==> src/rtl/seg14_scroll_mux_if.sv <==
// Host-side bundle for seg14_scroll_mux: message-buffer writes, display mode and scan outputs.
// Latency: none (signal bundle only).
// Backpressure: none; writes are always accepted and the scan outputs free-run.
// Ports: wr_en/wr_addr/wr_data buffer write, msg_len/scroll_en display control,
//        sel/segm/frame_done digit scan outputs. master = host logic, slave = scanner.
interface seg14_scroll_mux_if #(
  parameter int NUM_DIGITS = 12,
  parameter int MSG_DEPTH  = 32
) ();
  localparam int AW = $clog2(MSG_DEPTH);

  logic                  wr_en;
  logic [AW-1:0]         wr_addr;
  logic [13:0]           wr_data;
  logic [AW:0]           msg_len;
  logic                  scroll_en;
  logic [NUM_DIGITS-1:0] sel;
  logic [13:0]           segm;
  logic                  frame_done;

  modport master (
    output wr_en, wr_addr, wr_data, msg_len, scroll_en,
    input  sel, segm, frame_done
  );

  modport slave (
    input  wr_en, wr_addr, wr_data, msg_len, scroll_en,
    output sel, segm, frame_done
  );
endinterface

==> src/rtl/seg14_scroll_mux.sv <==
// One-hot scanner for a bank of 14-segment digits fed from a writable message buffer, with optional left scroll.
// Latency: sel and segm are registered together on each scan tick (every SCAN_DIV clocks); frame_done rides with the last digit.
// Backpressure: none; buffer writes are always accepted and scanning never stalls.
// Ports: clk, rst (async, active-high); bus (slave modport) carries wr_en/wr_addr/wr_data, msg_len,
//        scroll_en in and sel/segm/frame_done out.
module seg14_scroll_mux #(
  parameter int NUM_DIGITS    = 12,
  parameter int MSG_DEPTH     = 32,
  parameter int SCAN_DIV      = 1,
  parameter int SCROLL_FRAMES = 64
) (
  input  logic               clk,
  input  logic               rst,
  seg14_scroll_mux_if.slave  bus
);
  localparam int AW = $clog2(MSG_DEPTH);
  localparam int DW = $clog2(NUM_DIGITS);
  localparam int PW = (SCAN_DIV > 1) ? $clog2(SCAN_DIV) : 1;
  localparam int FW = (SCROLL_FRAMES > 1) ? $clog2(SCROLL_FRAMES) : 1;

  localparam logic [AW:0]           DEPTH_C = (AW+1)'(MSG_DEPTH);
  localparam logic [DW-1:0]         LAST_D  = DW'(NUM_DIGITS - 1);
  localparam logic [PW-1:0]         LAST_P  = PW'(SCAN_DIV - 1);
  localparam logic [FW-1:0]         LAST_F  = FW'(SCROLL_FRAMES - 1);
  localparam logic [NUM_DIGITS-1:0] SEL_ONE = NUM_DIGITS'(1);

  // Message buffer: no reset so contents survive a scanner reset.
  logic [13:0] mem [MSG_DEPTH];

  always_ff @(posedge clk) begin
    if (bus.wr_en) mem[bus.wr_addr] <= bus.wr_data;
  end

  logic [PW-1:0]         pre_q;
  logic [DW-1:0]         d_q;
  logic [AW-1:0]         off_q;
  logic [AW-1:0]         ptr_q;
  logic [FW-1:0]         fcnt_q;
  logic [NUM_DIGITS-1:0] sel_q;
  logic [13:0]           segm_q;
  logic                  frame_done_q;

  logic          tick;
  logic          last_d;
  logic [AW:0]   len_eff;
  logic [AW-1:0] off_start;
  logic [AW-1:0] scan_idx;
  logic          idx_ok;
  logic [13:0]   pat;
  logic [AW:0]   idx_inc;
  logic [AW-1:0] ptr_nxt;
  logic [AW:0]   off_inc;
  logic [AW-1:0] off_adv;

  assign tick   = (pre_q == LAST_P);
  assign last_d = (d_q == LAST_D);

  always_comb begin
    len_eff   = (bus.msg_len > DEPTH_C) ? DEPTH_C : bus.msg_len;
    // An offset left stranded by a shorter message restarts from entry 0.
    off_start = ({1'b0, off_q} >= len_eff) ? '0 : off_q;
    scan_idx  = '0;
    idx_ok    = 1'b0;
    if (bus.scroll_en) begin
      // Running pointer replaces (offset + d) mod L: seeded at digit 0,
      // then stepped with wrap. The range guard keeps a mid-frame length
      // change from ever addressing past the message.
      if (d_q == '0) begin
        scan_idx = off_start;
      end else if ({1'b0, ptr_q} < len_eff) begin
        scan_idx = ptr_q;
      end
      idx_ok = (len_eff != '0);
    end else begin
      scan_idx = AW'(d_q);
      idx_ok   = ({1'b0, scan_idx} < len_eff);
    end
    pat     = idx_ok ? mem[scan_idx] : '0;
    idx_inc = {1'b0, scan_idx} + (AW+1)'(1);
    ptr_nxt = (idx_inc >= len_eff) ? '0 : idx_inc[AW-1:0];
    off_inc = {1'b0, off_q} + (AW+1)'(1);
    off_adv = (off_inc >= len_eff) ? '0 : off_inc[AW-1:0];
  end

  always_ff @(posedge clk or posedge rst) begin
    if (rst) begin
      pre_q        <= '0;
      d_q          <= '0;
      off_q        <= '0;
      ptr_q        <= '0;
      fcnt_q       <= '0;
      sel_q        <= '0;
      segm_q       <= '0;
      frame_done_q <= 1'b0;
    end else begin
      frame_done_q <= tick && last_d;

      if (tick) begin
        pre_q  <= '0;
        sel_q  <= SEL_ONE << d_q;
        segm_q <= pat;
        d_q    <= last_d ? '0 : d_q + DW'(1);
        ptr_q  <= ptr_nxt;
      end else begin
        pre_q <= pre_q + PW'(1);
      end

      // Offset only moves at frame boundaries so a frame is never torn.
      if (!bus.scroll_en) begin
        off_q  <= '0;
        fcnt_q <= '0;
      end else if (tick && (d_q == '0)) begin
        off_q <= off_start;
      end else if (tick && last_d) begin
        if (fcnt_q == LAST_F) begin
          fcnt_q <= '0;
          off_q  <= off_adv;
        end else begin
          fcnt_q <= fcnt_q + FW'(1);
        end
      end
    end
  end

  assign bus.sel        = sel_q;
  assign bus.segm       = segm_q;
  assign bus.frame_done = frame_done_q;

endmodule

==> src/flat_wrapper.sv <==
// flat-port wrapper written by rule: the top's interface ports become plain ports
module seg14_scroll_mux_flat 
#(
  parameter int NUM_DIGITS    = 12,
  parameter int MSG_DEPTH     = 32,
  parameter int SCAN_DIV      = 1,
  parameter int SCROLL_FRAMES = 64
)
  (clk, rst, bus_wr_en, bus_wr_addr, bus_wr_data, bus_msg_len, bus_scroll_en, bus_sel, bus_segm, bus_frame_done);
  seg14_scroll_mux_if #(.NUM_DIGITS(NUM_DIGITS), .MSG_DEPTH(MSG_DEPTH)) bus_i ();
  input  logic clk;
  input  logic rst;
  input wire logic [$bits(bus_i.wr_en)-1:0] bus_wr_en;
  input wire logic [$bits(bus_i.wr_addr)-1:0] bus_wr_addr;
  input wire logic [$bits(bus_i.wr_data)-1:0] bus_wr_data;
  input wire logic [$bits(bus_i.msg_len)-1:0] bus_msg_len;
  input wire logic [$bits(bus_i.scroll_en)-1:0] bus_scroll_en;
  output wire logic [$bits(bus_i.sel)-1:0] bus_sel;
  output wire logic [$bits(bus_i.segm)-1:0] bus_segm;
  output wire logic [$bits(bus_i.frame_done)-1:0] bus_frame_done;
  assign bus_i.wr_en = bus_wr_en;
  assign bus_i.wr_addr = bus_wr_addr;
  assign bus_i.wr_data = bus_wr_data;
  assign bus_i.msg_len = bus_msg_len;
  assign bus_i.scroll_en = bus_scroll_en;
  assign bus_sel = bus_i.sel;
  assign bus_segm = bus_i.segm;
  assign bus_frame_done = bus_i.frame_done;
  seg14_scroll_mux #(.NUM_DIGITS(NUM_DIGITS), .MSG_DEPTH(MSG_DEPTH), .SCAN_DIV(SCAN_DIV), .SCROLL_FRAMES(SCROLL_FRAMES)) u_core (.clk(clk), .rst(rst), .bus(bus_i));
endmodule
==> config.mk <==
export PLATFORM = ihp-sg13g2
export DESIGN_NAME = seg14_scroll_mux_flat
export DESIGN_NICKNAME = d
export VERILOG_FILES = /design/src/rtl/seg14_scroll_mux_if.sv /design/src/rtl/seg14_scroll_mux.sv /design/src/flat_wrapper.sv
export SDC_FILE = /design/constraint.sdc
export NUM_CORES = 1
export LEC_CHECK = 0
export BUFFER_PORTS_ARGS = -buffer_cell sg13g2_buf_1
export CAP_MARGIN = 20
export CORE_AREA = 17 17 428 226
export DETAILED_ROUTE_END_ITERATION = 16
export DIE_AREA = 0 0 445 243
export PLACE_DENSITY_LB_ADDON = 0.12
export SLEW_MARGIN = 20
export SYNTH_ARGS = -nofsm -noshare
export SYNTH_HDL_FRONTEND = slang
export SYNTH_SLANG_ARGS = --single-unit
==> constraint.sdc <==
create_clock -name clk -period 3.1 [get_ports clk]
set_clock_uncertainty 0.1 [all_clocks]
set_input_delay 0.775 -clock clk [delete_from_list [all_inputs] [get_ports clk]]
set_output_delay 0.775 -clock clk [all_outputs]
set_load 0.005 [all_outputs]
; ---- Yosys cells after proc, flatten, opt, wreduce, memory -nomap -nowiden
; Memories as Yosys holds them, arrays and structs flattened.
; Index checks and enable logic that the tools add are counted.
[word_totals]
inputBits = 29
n_memories = 1
ram_bits = 448
out_inout_bits = 27
ff_bits = 48
elab_cells = 55
[classes]
n_addsub = 5
magnitude_cmp = 6
bitwise_logic = 1
shift = 1
n_eq_ne = 6
n_reduce_logical = 6
muxes = 21
[memory_table]
columns = name, words, word_bits, rd, rd_ports_with_merged_regs, wr, line
row1 = u_core.mem, 32, 14, 1, 0, 1, seg14_scroll_mux.sv:28  ; logic [13:0] mem [MSG_DEPTH];
[op_table]
columns = operator, n
row1 = 5-bit two-way mux, 10
row2 = 6-bit two-way mux, 5
row3 = 14-bit two-way mux, 1
row4 = "5-bit by 1-bit adder with 6-bit output, second input constant", 2
row5 = 6-bit >= comparator, 2
row6 = "1-bit by 4-bit << shifter with 12-bit output, first input constant", 1
row7 = "6-bit by 1-bit adder with 6-bit output, second input constant", 1
row8 = "6-bit == test, second input constant", 1
row9 = 5-bit by 6-bit >= comparator with 1-bit output, 1
row10 = "6-bit > comparator, second input constant", 1
row11 = 4-bit by 6-bit < comparator with 1-bit output, 1
row12 = 5-bit by 6-bit < comparator with 1-bit output, 1
row13 = "3-bit by 1-bit != test with 1-bit output, second input constant", 2
row14 = 6-bit nonzero test, 1
row15 = "4-bit by 1-bit adder with 4-bit output, second input constant", 1
row16 = "4-bit == test, second input constant", 1
row17 = 4-bit zero test, 1
row18 = 1-bit two-way mux, 4
row19 = 4-bit two-way mux, 1
row20 = 2-bit AND reduction, 2
row21 = 1-bit logical AND, 2
row22 = "2-bit by 1-bit != test with 1-bit output, second input constant", 1
row23 = "2-bit != test, second input constant", 1
row24 = "1-bit adder, second input constant", 1
row25 = 1-bit NOT, 1

; ---- Depth between registers and ports, before layout
; Gate-level depths: netlist of the first run.
[depth]
ltp_word = 9
ltp_mapped = 17
depth_no_buf = 10

; ---- Worst setup path before layout of the first run
; No wires, ideal clock.
[synth_timing]
path_type = input to register
start = input port bus_msg_len[4]
end = register u_core.segm_q[10] (netlist: u_core.bus.segm[10])
cell_stages = 17
setup_slack_ns = 0.415
required_ns = 2.881
arrival_ns = 2.466
setup_time_ns = 0.119
n_path_buf = 8
path_cell_list = buf_16 > nor2b_2 > buf_8 > nor4_1 > a221oi_1 > buf_2 > nand4_1 > buf_1 > and3_2 > buf_2 > buf_8 > buf_8 > buf_4 > mux4_1 > a22oi_1 > a21oi_1 > or2_1
[synth_via]
elab_chain_len = 8
word_cells_on_any_way = 13
classes_between = order compare: 4 / mux: 7 / reduce/logical: 1 / memory: 1
[synth_rtl]
columns = element, line
row1 = "start, declared", flat_wrapper.sv:16  ; input wire logic [$bits(bus_i.msg_len)-1:0] bus_msg_len;
row2 = 6-bit > comparator, seg14_scroll_mux.sv:59  ; len_eff = (bus.msg_len > DEPTH_C) ? DEPTH_C : bus.msg_len;
row3 = 6-bit two-way mux *, seg14_scroll_mux.sv:59
row4 = 5-bit by 6-bit < comparator with 1-bit output or 5-bit by 6-bit >= comparator with 1-bit output (tied branches), "seg14_scroll_mux.sv:70, seg14_scroll_mux.sv:61"
row5 = "5-bit two-way mux, on equally long branches", "seg14_scroll_mux.sv:70, seg14_scroll_mux.sv:61"
row6 = 5-bit two-way mux, seg14_scroll_mux.sv:68  ; if (d_q == '0) begin
row7 = 5-bit two-way mux, seg14_scroll_mux.sv:64  ; if (bus.scroll_en) begin
row8 = memory read 32 x 14 bit, n/a
row9 = 14-bit two-way mux *, seg14_scroll_mux.sv:78  ; pat = idx_ok ? mem[scan_idx] : '0;
row10 = net u_core.pat[10], seg14_scroll_mux.sv:49  ; logic [13:0] pat;
row11 = "end signal, assigned", seg14_scroll_mux.sv:101  ; segm_q <= pat;
row12 = "end, declared", seg14_scroll_mux.sv:40  ; logic [13:0] segm_q;
; Mark *: on every way through the listed nets, which the timed path passes. The rest lies on a longest branch.
; A chain may end at the register's enable or synchronous reset.

; ---- Worst setup path after layout of the first run
[layout_timing]
start = input port bus_msg_len[4]
end = register u_core.segm_q[2] (netlist: u_core.bus.segm[2])
; The elaborated chain is that of the path after synthesis.

==> impl_metrics.py, run 1 <==
metrics = {
    "global_routing": {
        "grt_usage": 0.08678,
        "grt_start_max_net_pins": 17,
        "grt_pass1_vias": 15230,
        "grt_pass1_wl_microns": 110400,
        "grt-ovfl-total": 0,
        "antenna_found_initial": 0,
    },
    "placement": {
        "place.gp.congestion": 0.4539,
        "io_buffers": 55,
        "hpwl_microns": 54490,
    },
    "sta": {
        "drv_fanout": 1,
        "tns_ns": 0,
        "finalCriticalPeriod_ns": 2.721,
        "rsz0062_at_grt": "false",
        "slew_viol_final": 0,
        "worst_pin_slew_ns": 0.5397,
        "max_slew_margin": 0.7848,
        "setup_viol": 0,
        "hold_violations": 0,
        "max_freq_ghz": 0.3675,
        "finalCritPeriodShare": 0.8778,
    },
    "drt": {
        "wire_per_inst_microns": 32.18,
        "vias": 13430,
        "first_iter_violations": 604,
        "dr.pass1.iters": 4,
        "ant_nets": 0,
        "drc": 0,
        "via_per_inst": 6.025,
        "drt_wl_total_microns": 71740,
    },
    "floorplanning": {
        "core.rowCount": 54,
        "die_area_sq_um": 108100,
        "num_io_pins": 56,
        "die_w_microns": 445,
        "die-height_microns": 243,
        "start_util": 0.4997,
        "core_region_area_sq_um": 83770,
        "nWellTaps": 0,
    },
    "clocking": {
        "cts_tree": "done",
        "cts_resized": 0,
        "cts_max_level": 4,
        "cts_root_buf": "buf_16",
        "cts_buffers": 79,
        "clock_latency_ns": 0.32,
        "cts_buffer_depth": 3,
        "cts_setup_buffers": 0,
        "path_clk_slew_ns": 0.02,
        "cts_sinks": 494,
        "postCtsHoldBufs": 0,
    },
    "yosys": {
        "netlist_area_sq_um": 41860,
        "synth_cell_types": 36,
        "synth_seq_area_share": 0.5781,
        "synth_top_cell_by_area": "dfrbpq_1",
        "ys_ff_latch": 494,
        "yosys-top-cells-count": "494 x dfrbpq_1, 448 x mux2_1, 153 x buf_1, 114 x mux4_1, 58 x a22oi_1",
        "ys_top_cells_by_area": "dfrbpq_1 58%, mux2_1 19%, mux4_1 10%",
        "synth_ff_type": "dfrbpq_1",
        "yosysWarningCount": 1,
        "synth_cells": 1614,
        "synth_top_area_share": 0.5781,
        "yosysMostFrequentCell": "dfrbpq_1",
        "avgSynthCellArea_sq_um": 25.94,
    },
    "final_layout": {
        "nets": 2257,
        "diodes": 0,
        "areaGrowthSynthToFinish_pct": 18.48,
        "seq_area_sq_um": 24200,
        "drive_above_1_share": 0.07582,
        "fillers": 3943,
        "multi_input_area_sq_um": 15640,
    },
    "power_and_ir_drop": {
        "p_comb_frac": 0.093,
        "clkPwrFrac": 0.319,
        "total_power_w": 0.01797,
        "netSwitchingFraction": 0.1632,
        "peakVddDrop_v": 0.005501,
        "p_seq_frac": 0.589,
        "leakagePower_nw": 2507,
        "p_switching_w": 0.002933,
        "p_int_w": 0.01503,
        "powerDensity_nw_per_um2": 362.3,
    },
    "hold_path": {
        "whs_endpoint": "u_core.d_q[1]",
        "hold_path.class": "flop to flop",
        "hold_start": "u_core.d_q[0]",
        "worst_hold_path.num_cells": 1,
    },
    "critical_path": {
        "r2r_slack_ns": 0.77,
        "cp.arrival_ns": 2.82,
        "cp-end-kind": "flop",
        "r2r_end": "u_core.bus.segm[2]",
        "critPathMostFrequentCell": "buf_1",
        "rr_worst_depth": 12,
        "slowest_delay_ns": 0.27,
        "path_max_fanout": 8,
        "path_buf_inv": 4,
        "cp-start-kind": "input pin",
        "cp_top_family": "simple AND/OR/NAND/NOR gates",
        "critPathKind": "input pin to flop",
        "crit_path_top_delay_cell": "a221oi_1",
        "cp_cell_sequence": "buf_1, nor2b_2, o21ai_1, a221oi_1, nand4_1, and3_1, buf_8, buf_2, buf_1, mux4_1, a22oi_1, a21oi_1, or2_1",
        "crit_required_ns": 3.20,
        "rr_startpoint": "u_core.off_q[4]",
    },
    "job": {
        "cap_viol_max_count": 0,
    },
    "outcome": {
        "violations": "fanout limit",
        "status": "finished with violations",
    },
}
==> layout by cell type (no fill, tap or decap), types with 3 or more instances in the layout <==
master,count
a21o_1,7
a21oi_1,38
a221oi_1,8
a22oi_1,58
and2_1,8
and3_1,3
and3_2,3
buf_1,222
buf_16,81
buf_2,33
buf_4,24
buf_8,19
dfrbpq_1,494
inv_1,19
mux2_1,448
mux4_1,114
nand2_1,23
nand2b_1,12
nand3_1,14
nand3b_1,3
nand4_1,14
nor2_1,55
nor2b_1,9
nor3_1,9
nor3_2,3
nor4_1,5
o21ai_1,18
or2_1,18
or4_1,3
tiehi,448
xnor2_1,6
xor2_1,4
==> cells by family (layout without fill, tap and decap cells) <==
logic type | after synthesis | after routing | share of synthesized area
AND/OR/NAND/NOR | 186 | 186 | 0.04018
multiplexers | 562 | 562 | 0.2979
AO/OA/AOI/OAI | 129 | 129 | 0.03206
XOR/XNOR | 10 | 10 | 0.003467
other | 1 | 448 | 0.0001734
flip-flops | 494 | 494 | 0.5781
buffers and inverters | 232 | 400 | 0.04807
==> cell type report <==
cell class                 instances  share of cell area
multi-input combinational        887              0.3154
inverter                          20            0.002305
tie                              448             0.06555
sequential                       494              0.4879
timing repair buffer             298             0.05458
clock buffer                      81             0.07408
clock inverter                     1           0.0001463
==> state kept, by name, summed over array words and instances, names as in the netlist <==
name	flops
u_core.bus.sel	12
u_core.bus.segm	14
u_core.fcnt_q	6
u_core.mem	448
u_core.d_q	4
u_core.ptr_q	5
u_core.off_q	5
==> per-layer routing <==
layer | up-vias | global-route usage | wire, microns
Metal2 | 6151 | 0.1856 | 34440
Metal1 | 7156 | - | -
Metal3 | 121 | 0.1629 | 36610
Metal4 | 2 | 0.0001564 | 632
Metal5 | - | 0 | 57
==> per-stage QoR <==
| stage | cells | util | hold WS, ns | setup WS (ns) | cell area (sq um) |
|---|---|---|---|---|---|
| finish | 2229 | 0.5921 | 0.1870 | 0.3790 | 49600 |
| detailed placement | 2147 | 0.5481 | 0.1827 | 0.03139 | 45920 |
| CTS | 2229 | 0.5921 | 0.1878 | 0.4243 | 49600 |
| floorplan | 2061 | - | 0.1986 | 0.4148 | 45110 |
| global placement | 2147 | 0.5481 | 0.1825 | 0.07030 | 45920 |
| global route | 2229 | 0.5921 | 0.2132 | 0.2769 | 49600 |
==> how the worst max path moves through the flow <==
stage	start	end	slack [ns]	depth (start not counted)
2_1_floorplan	bus_msg_len[4]	u_core.bus.segm[10]	0.41	17
3_3_place_gp	bus_msg_len[3]	u_core.bus.segm[2]	0.07	14
3_5_place_dp	bus_msg_len[4]	u_core.bus.segm[2]	0.03	13
4_1_cts	bus_msg_len[4]	u_core.bus.segm[2]	0.42	13
5_1_grt	bus_msg_len[4]	u_core.bus.segm[2]	0.28	12
6_report	bus_msg_len[4]	u_core.bus.segm[2]	0.38	13
==> power groups by stage <==
| stage | logic (W) | registers (W) | clock network, W |
|---|---|---|---|
| CTS | 0.00167 | 0.0106 | 0.00578 |
| global placement | 0.00164 | 0.0106 | 0 |
| floorplan | 0.00135 | 0.0105 | 0 |
| finish | 0.00166 | 0.0106 | 0.00573 |
| detailed placement | 0.00166 | 0.0106 | 0 |
| global route | 0.00182 | 0.0107 | 0.00600 |
Power figures use the tool's default switching activity.
==> run 2, diff against run 1 <==
--- a/config.mk
+++ b/config.mk
@@ -5,7 +5,7 @@
 export SDC_FILE = /design/constraint.sdc
 export NUM_CORES = 1
 export LEC_CHECK = 0
-export BUFFER_PORTS_ARGS = -buffer_cell sg13g2_buf_1
+export BUFFER_PORTS_ARGS = -buffer_cell sg13g2_buf_2
 export CAP_MARGIN = 20
 export CORE_AREA = 17 17 428 226
 export DETAILED_ROUTE_END_ITERATION = 16
==> run 2 against run 1 <==
Net effect: setup slack worse by 0.10 ns; via count decreased by 2.0%; die area unchanged; first-iteration DRC count is 11% higher; sequential power is essentially flat; largest cell class unchanged; non-clock buffer count shrank 19; routed wire length fell by 2.0%; utilization shrank 0.076 points; critical endpoint is now u_core.bus.segm[11]; hold slack gained 0.026 ns; critical path type unchanged; cell area shrank 0.13%; the flow still finishes with violations (fanout limit); largest power group unchanged.
==> impl_metrics.py, run 2 (synthesis results as in run 1) <==
metrics = {
    "clocking": {
        "clock_latency_ns": 0.32,
        "cts_buffers": 79,
        "postCtsHoldBufs": 0,
        "cts_max_level": 4,
        "cts_resized": 0,
        "cts_buffer_depth": 3,
        "path_clk_slew_ns": 0.02,
        "cts_root_buf": "buf_16",
        "cts_setup_buffers": 0,
        "cts_sinks": 494,
        "cts_tree": "done",
    },
    "critical_path": {
        "cp-end-kind": "flop",
        "slowest_delay_ns": 0.30,
        "path_max_fanout": 8,
        "rr_worst_depth": 12,
        "crit_required_ns": 3.20,
        "rr_startpoint": "u_core.off_q[2]",
        "cp-start-kind": "input pin",
        "cp.arrival_ns": 2.92,
        "r2r_slack_ns": 0.60,
        "critPathKind": "input pin to flop",
        "r2r_end": "u_core.bus.segm[11]",
        "cp_cell_sequence": "buf_2, buf_1, nor4_1, a221oi_1, nand4_1, and3_2, buf_8, buf_1, buf_2, mux4_1, a22oi_1, a21oi_1, or2_1",
        "crit_path_top_delay_cell": "mux4_1",
    },
    "floorplanning": {
        "nWellTaps": 0,
        "core.rowCount": 54,
        "die_w_microns": 445,
        "die-height_microns": 243,
        "num_io_pins": 56,
        "start_util": 0.4997,
        "die_area_sq_um": 108100,
        "core_region_area_sq_um": 83770,
    },
    "final_layout": {
        "diodes": 0,
        "regMostFlops": "u_core.mem",
        "drive_above_1_share": 0.09864,
        "largest_reg_flops": 448,
        "areaGrowthSynthToFinish_pct": 18.32,
        "nets": 2238,
        "final_common_cell": "dfrbpq_1",
        "final_cell_mix": "494 x dfrbpq_1, 448 x mux2_1, 448 x tiehi",
        "layoutNonFillerInstCount": 2210,
    },
    "sta": {
        "finalCriticalPeriod_ns": 2.823,
        "setup_viol": 0,
        "drv_fanout": 1,
        "max_slew_margin": 0.7719,
        "finalCritPeriodShare": 0.9105,
        "hold_ws_ns": 0.2129,
        "slew_viol_final": 0,
        "max_freq_ghz": 0.3543,
        "worst_pin_slew_ns": 0.5720,
        "rsz0062_at_grt": "false",
        "hold_violations": 0,
    },
    "global_routing": {
        "grt_pass1_vias": 14960,
        "grt_pass1_wl_microns": 107500,
        "antenna_found_initial": 0,
        "grt_start_max_net_pins": 17,
        "grt-ovfl-total": 0,
        "grt_usage": 0.08482,
    },
    "job": {
        "cap_viol_max_count": 0,
    },
    "power_and_ir_drop": {
        "leakagePower_nw": 2506,
        "netSwitchingFraction": 0.1635,
        "clkPwrFrac": 0.319,
        "powerDensity_nw_per_um2": 362.9,
        "peakVddDrop_v": 0.004987,
        "p_comb_frac": 0.092,
        "p_seq_frac": 0.589,
        "p_int_w": 0.01504,
        "p_switching_w": 0.002939,
    },
    "drt": {
        "via_per_inst": 5.957,
        "drc": 0,
        "ant_nets": 0,
        "wl_metal3_microns": 35810,
        "drt_wl_total_microns": 70280,
        "dr.max_layer_used": "Metal4",
        "metal2_length_microns": 33780,
        "wire_per_inst_microns": 31.80,
        "vias": 13160,
        "first_iter_violations": 669,
        "dr.pass1.iters": 5,
        "wl_metal4_microns": 692,
    },
    "placement": {
        "io_buffers": 55,
        "place.gp.congestion": 0.4480,
        "hpwl_microns": 53660,
        "placedCellCount": 2128,
    },
    "hold_path": {
        "whs_endpoint": "u_core.mem[10][10]",
        "hold_start": "u_core.mem[10][10]",
        "worst_hold_path.num_cells": 1,
        "hold_path.class": "flop to flop",
    },
    "outcome": {
        "violations": "fanout limit",
        "status": "finished with violations",
    },
}
## run 2: cell types whose count changed in the layout (fill, tap and decap cells not counted), sizes merged
cell  before  now
buf      379  360
## run 2: metrics by stage
step                setup WS, ns  setup TNS, ns  utilization  area (sq um)  total power (W)
global route              0.1900              0       0.5913         49530          0.01850
CTS                       0.3320              0       0.5913         49530          0.01804
finish                    0.2774              0       0.5913         49530          0.01798
global placement          0.1098              0       0.5473         45850          0.01229
detailed placement      -0.01618       -0.02206       0.5474         45850          0.01231
floorplan                 0.4148              0            -         45110          0.01183
## run 2: routing by layer
layer   vias up  GRT usage
Metal4        0   0.001251
Metal1     7090          -
Metal5        -          0
Metal3      108     0.1590
Metal2     5966     0.1806
## run 2: area by class of cell
class / instances / area (sq um)
Clock inverter: 1 / 7.258
Multi-Input combinational cell: 887 / 15640
Tie cell: 448 / 3251
Fill cell: 3985 / 34240
Sequential cell: 494 / 24200
Inverter: 20 / 114.3
Clock buffer: 81 / 3674
Timing Repair Buffer: 279 / 2644
## run 2: worst max path at each step
stage | from | to | slack, ns
6_report | bus_msg_len[5] | u_core.bus.segm[11] | 0.28
5_1_grt | bus_msg_len[5] | u_core.bus.segm[11] | 0.19
4_1_cts | bus_msg_len[5] | u_core.bus.segm[11] | 0.33
3_5_place_dp | bus_msg_len[5] | u_core.bus.segm[11] | -0.02
3_3_place_gp | bus_msg_len[3] | u_core.bus.segm[0] | 0.11
2_1_floorplan | bus_msg_len[4] | u_core.bus.segm[10] | 0.41
## run 2: power groups by stage
| stage | combinational (W) | sequential [W] | clock [W] |
|---|---|---|---|
| 6_report | 0.00166 | 0.0106 | 0.00573 |
| 4_1_cts | 0.00167 | 0.0106 | 0.00578 |
| 3_3_place_gp | 0.00163 | 0.0107 | 0 |
| 2_1_floorplan | 0.00135 | 0.0105 | 0 |
| 3_5_place_dp | 0.00165 | 0.0107 | 0 |
| 5_1_grt | 0.00181 | 0.0107 | 0.00601 |
## run 2: worst max-delay path: cells and delay by family
| family | cells | cell delay [ns] |
|---|---|---|
| muxes | 1 | 0.30 |
| buffers and inverters | 5 | 0.78 |
| AOI/OAI and AO/OA | 3 | 0.43 |
| and+or+nand+nor | 4 | 0.62 |
==> run 3, diff against run 2 <==
--- a/config.mk
+++ b/config.mk
@@ -7,9 +7,9 @@
 export LEC_CHECK = 0
 export BUFFER_PORTS_ARGS = -buffer_cell sg13g2_buf_2
 export CAP_MARGIN = 20
-export CORE_AREA = 17 17 428 226
+export CORE_AREA = 17 17 494 259
 export DETAILED_ROUTE_END_ITERATION = 16
-export DIE_AREA = 0 0 445 243
+export DIE_AREA = 0 0 511 276
 export PLACE_DENSITY_LB_ADDON = 0.12
 export SLEW_MARGIN = 20
 export SYNTH_ARGS = -nofsm -noshare
==> run 3 against run 2 <==
Net effect: the flow still finishes with violations (fanout limit); routed wire length is 19% higher; power increased by 0.73%; sequential cell count unchanged; register-to-register slack got worse by 0.05 ns; clock power is 0.9% higher; sequential power is essentially flat; die area grew 30%; maximum frequency shrank 0.35%; hold slack got worse by 0.012 ns; critical endpoint is now u_core.bus.segm[1]; largest power group unchanged.
==> impl_metrics.py, run 3 (synthesis results as in run 1) <==
metrics = {
    "sta": {
        "finalCritPeriodShare": 0.9137,
        "max_slew_margin": 0.7500,
        "tns_ns": 0,
        "setup_viol": 0,
        "worst_pin_slew_ns": 0.6268,
        "finalCriticalPeriod_ns": 2.833,
        "hold_violations": 0,
        "slew_viol_final": 0,
        "drv_fanout": 1,
        "max_freq_ghz": 0.3530,
        "hold_ws_ns": 0.2004,
        "rsz0062_at_grt": "false",
    },
    "job": {
        "cap_viol_max_count": 0,
    },
    "clocking": {
        "cts_setup_buffers": 0,
        "cts_sinks": 494,
        "cts_buffers": 79,
        "cts_buffer_depth": 3,
        "cts_resized": 0,
        "cts_max_level": 4,
        "cts_root_buf": "buf_16",
        "clock_latency_ns": 0.32,
        "path_clk_slew_ns": 0.02,
        "cts_tree": "done",
        "postCtsHoldBufs": 0,
    },
    "drt": {
        "ant_nets": 0,
        "vias": 13390,
        "drc": 0,
        "metal2_length_microns": 38850,
        "dr.max_layer_used": "Metal4",
        "drt_wl_total_microns": 83680,
        "dr.pass1.iters": 4,
        "wire_per_inst_microns": 37.53,
        "wl_metal4_microns": 686,
        "first_iter_violations": 526,
        "via_per_inst": 6.003,
        "wl_metal3_microns": 44150,
    },
    "global_routing": {
        "grt_pass1_wl_microns": 121400,
        "grt_pass1_vias": 15230,
        "grt-ovfl-total": 0,
        "grt_start_max_net_pins": 17,
        "grt_usage": 0.07634,
        "antenna_found_initial": 0,
    },
    "final_layout": {
        "stdcell_area_sq_um": 49600,
        "fillers": 6430,
        "nets": 2258,
        "diodes": 0,
        "areaGrowthSynthToFinish_pct": 18.48,
        "final_cell_mix": "494 x dfrbpq_1, 448 x mux2_1, 448 x tiehi",
        "final_common_cell": "dfrbpq_1",
        "regMostFlops": "u_core.mem",
        "layoutNonFillerInstCount": 2230,
        "largest_reg_flops": 448,
        "drive_above_1_share": 0.09865,
    },
    "hold_path": {
        "hold_path.class": "flop to flop",
    },
    "placement": {
        "placedCellCount": 2148,
        "io_buffers": 55,
        "place_area_sq_um": 45920,
        "place.gp.congestion": 0.4432,
        "hpwl_microns": 62730,
    },
    "critical_path": {
        "cp_cell_sequence": "buf_2, nor2b_2, o21ai_1, a221oi_1, buf_1, nand4_1, and3_1, buf_4, buf_4, buf_2, buf_1, mux4_1, a22oi_1, a21oi_1, or2_1",
        "path_buf_inv": 6,
        "crit_path_top_delay_cell": "a221oi_1",
        "cp-end-kind": "flop",
        "cp.arrival_ns": 2.94,
        "cp_top_family": "buffers and inverters",
        "critPathKind": "input pin to flop",
        "path_max_fanout": 7,
        "crit_required_ns": 3.20,
        "slowest_delay_ns": 0.22,
        "cp-start-kind": "input pin",
    },
    "power_and_ir_drop": {
        "peakVddDrop_v": 0.006831,
        "powerDensity_nw_per_um2": 365.1,
        "leakagePower_nw": 4334,
        "total_power_w": 0.01811,
    },
    "floorplanning": {
        "core_region_area_sq_um": 113500,
        "die_w_microns": 511,
        "num_io_pins": 56,
        "die-height_microns": 276,
        "nWellTaps": 0,
        "die_area_sq_um": 141000,
        "start_util": 0.3688,
        "core.rowCount": 63,
    },
    "outcome": {
        "status": "finished with violations",
        "violations": "fanout limit",
    },
}
run 3: final timing paths:
path,start,endpoint,slack (ns),cells past startpoint
max in group asynchronous,rst,u_core.ptr_q[4],1.51,4
hold / removal,u_core.d_q[0],u_core.bus.sel[2],0.20,1
min in group asynchronous,rst,u_core.bus.segm[12],0.90,2
hold reg to reg,u_core.d_q[0],u_core.bus.sel[2],0.20,1
setup / recovery,bus_msg_len[4],u_core.bus.segm[1],0.27,15
setup reg to reg,u_core.d_q[1],u_core.bus.segm[1],0.55,14
run 3: per-layer routing:
metal   GRT usage  up-vias
Metal1          -     7143
Metal2     0.1553     6128
Metal5          0        -
Metal4          0        0
Metal3     0.1497      116
run 3: cell type report:
class	instances	area (sq um)	area share
Clock inverter	1	7.258	0.0001463
Multi-Input combinational cell	887	15640	0.3154
Sequential cell	494	24200	0.4879
Tie cell	448	3251	0.06555
Inverter	20	114.3	0.002305
Timing Repair Buffer	299	2709	0.05461
Clock buffer	81	3674	0.07408
run 3: where the power goes:
group / total [W] / switching, W / internal (W)
Clock: 0.00578 / 0.00198 / 0.00380
Combinational: 0.00175 / 0.000680 / 0.00107
Sequential: 0.0106 / 0.000405 / 0.0102
run 3: stage by stage:
stage               utilization  setup slack, ns
floorplan                     -           0.4148
global placement         0.4045        -0.004619
detailed placement       0.4045         -0.02180
CTS                      0.4370           0.3473
global route             0.4370           0.1556
finish                   0.4370           0.2674
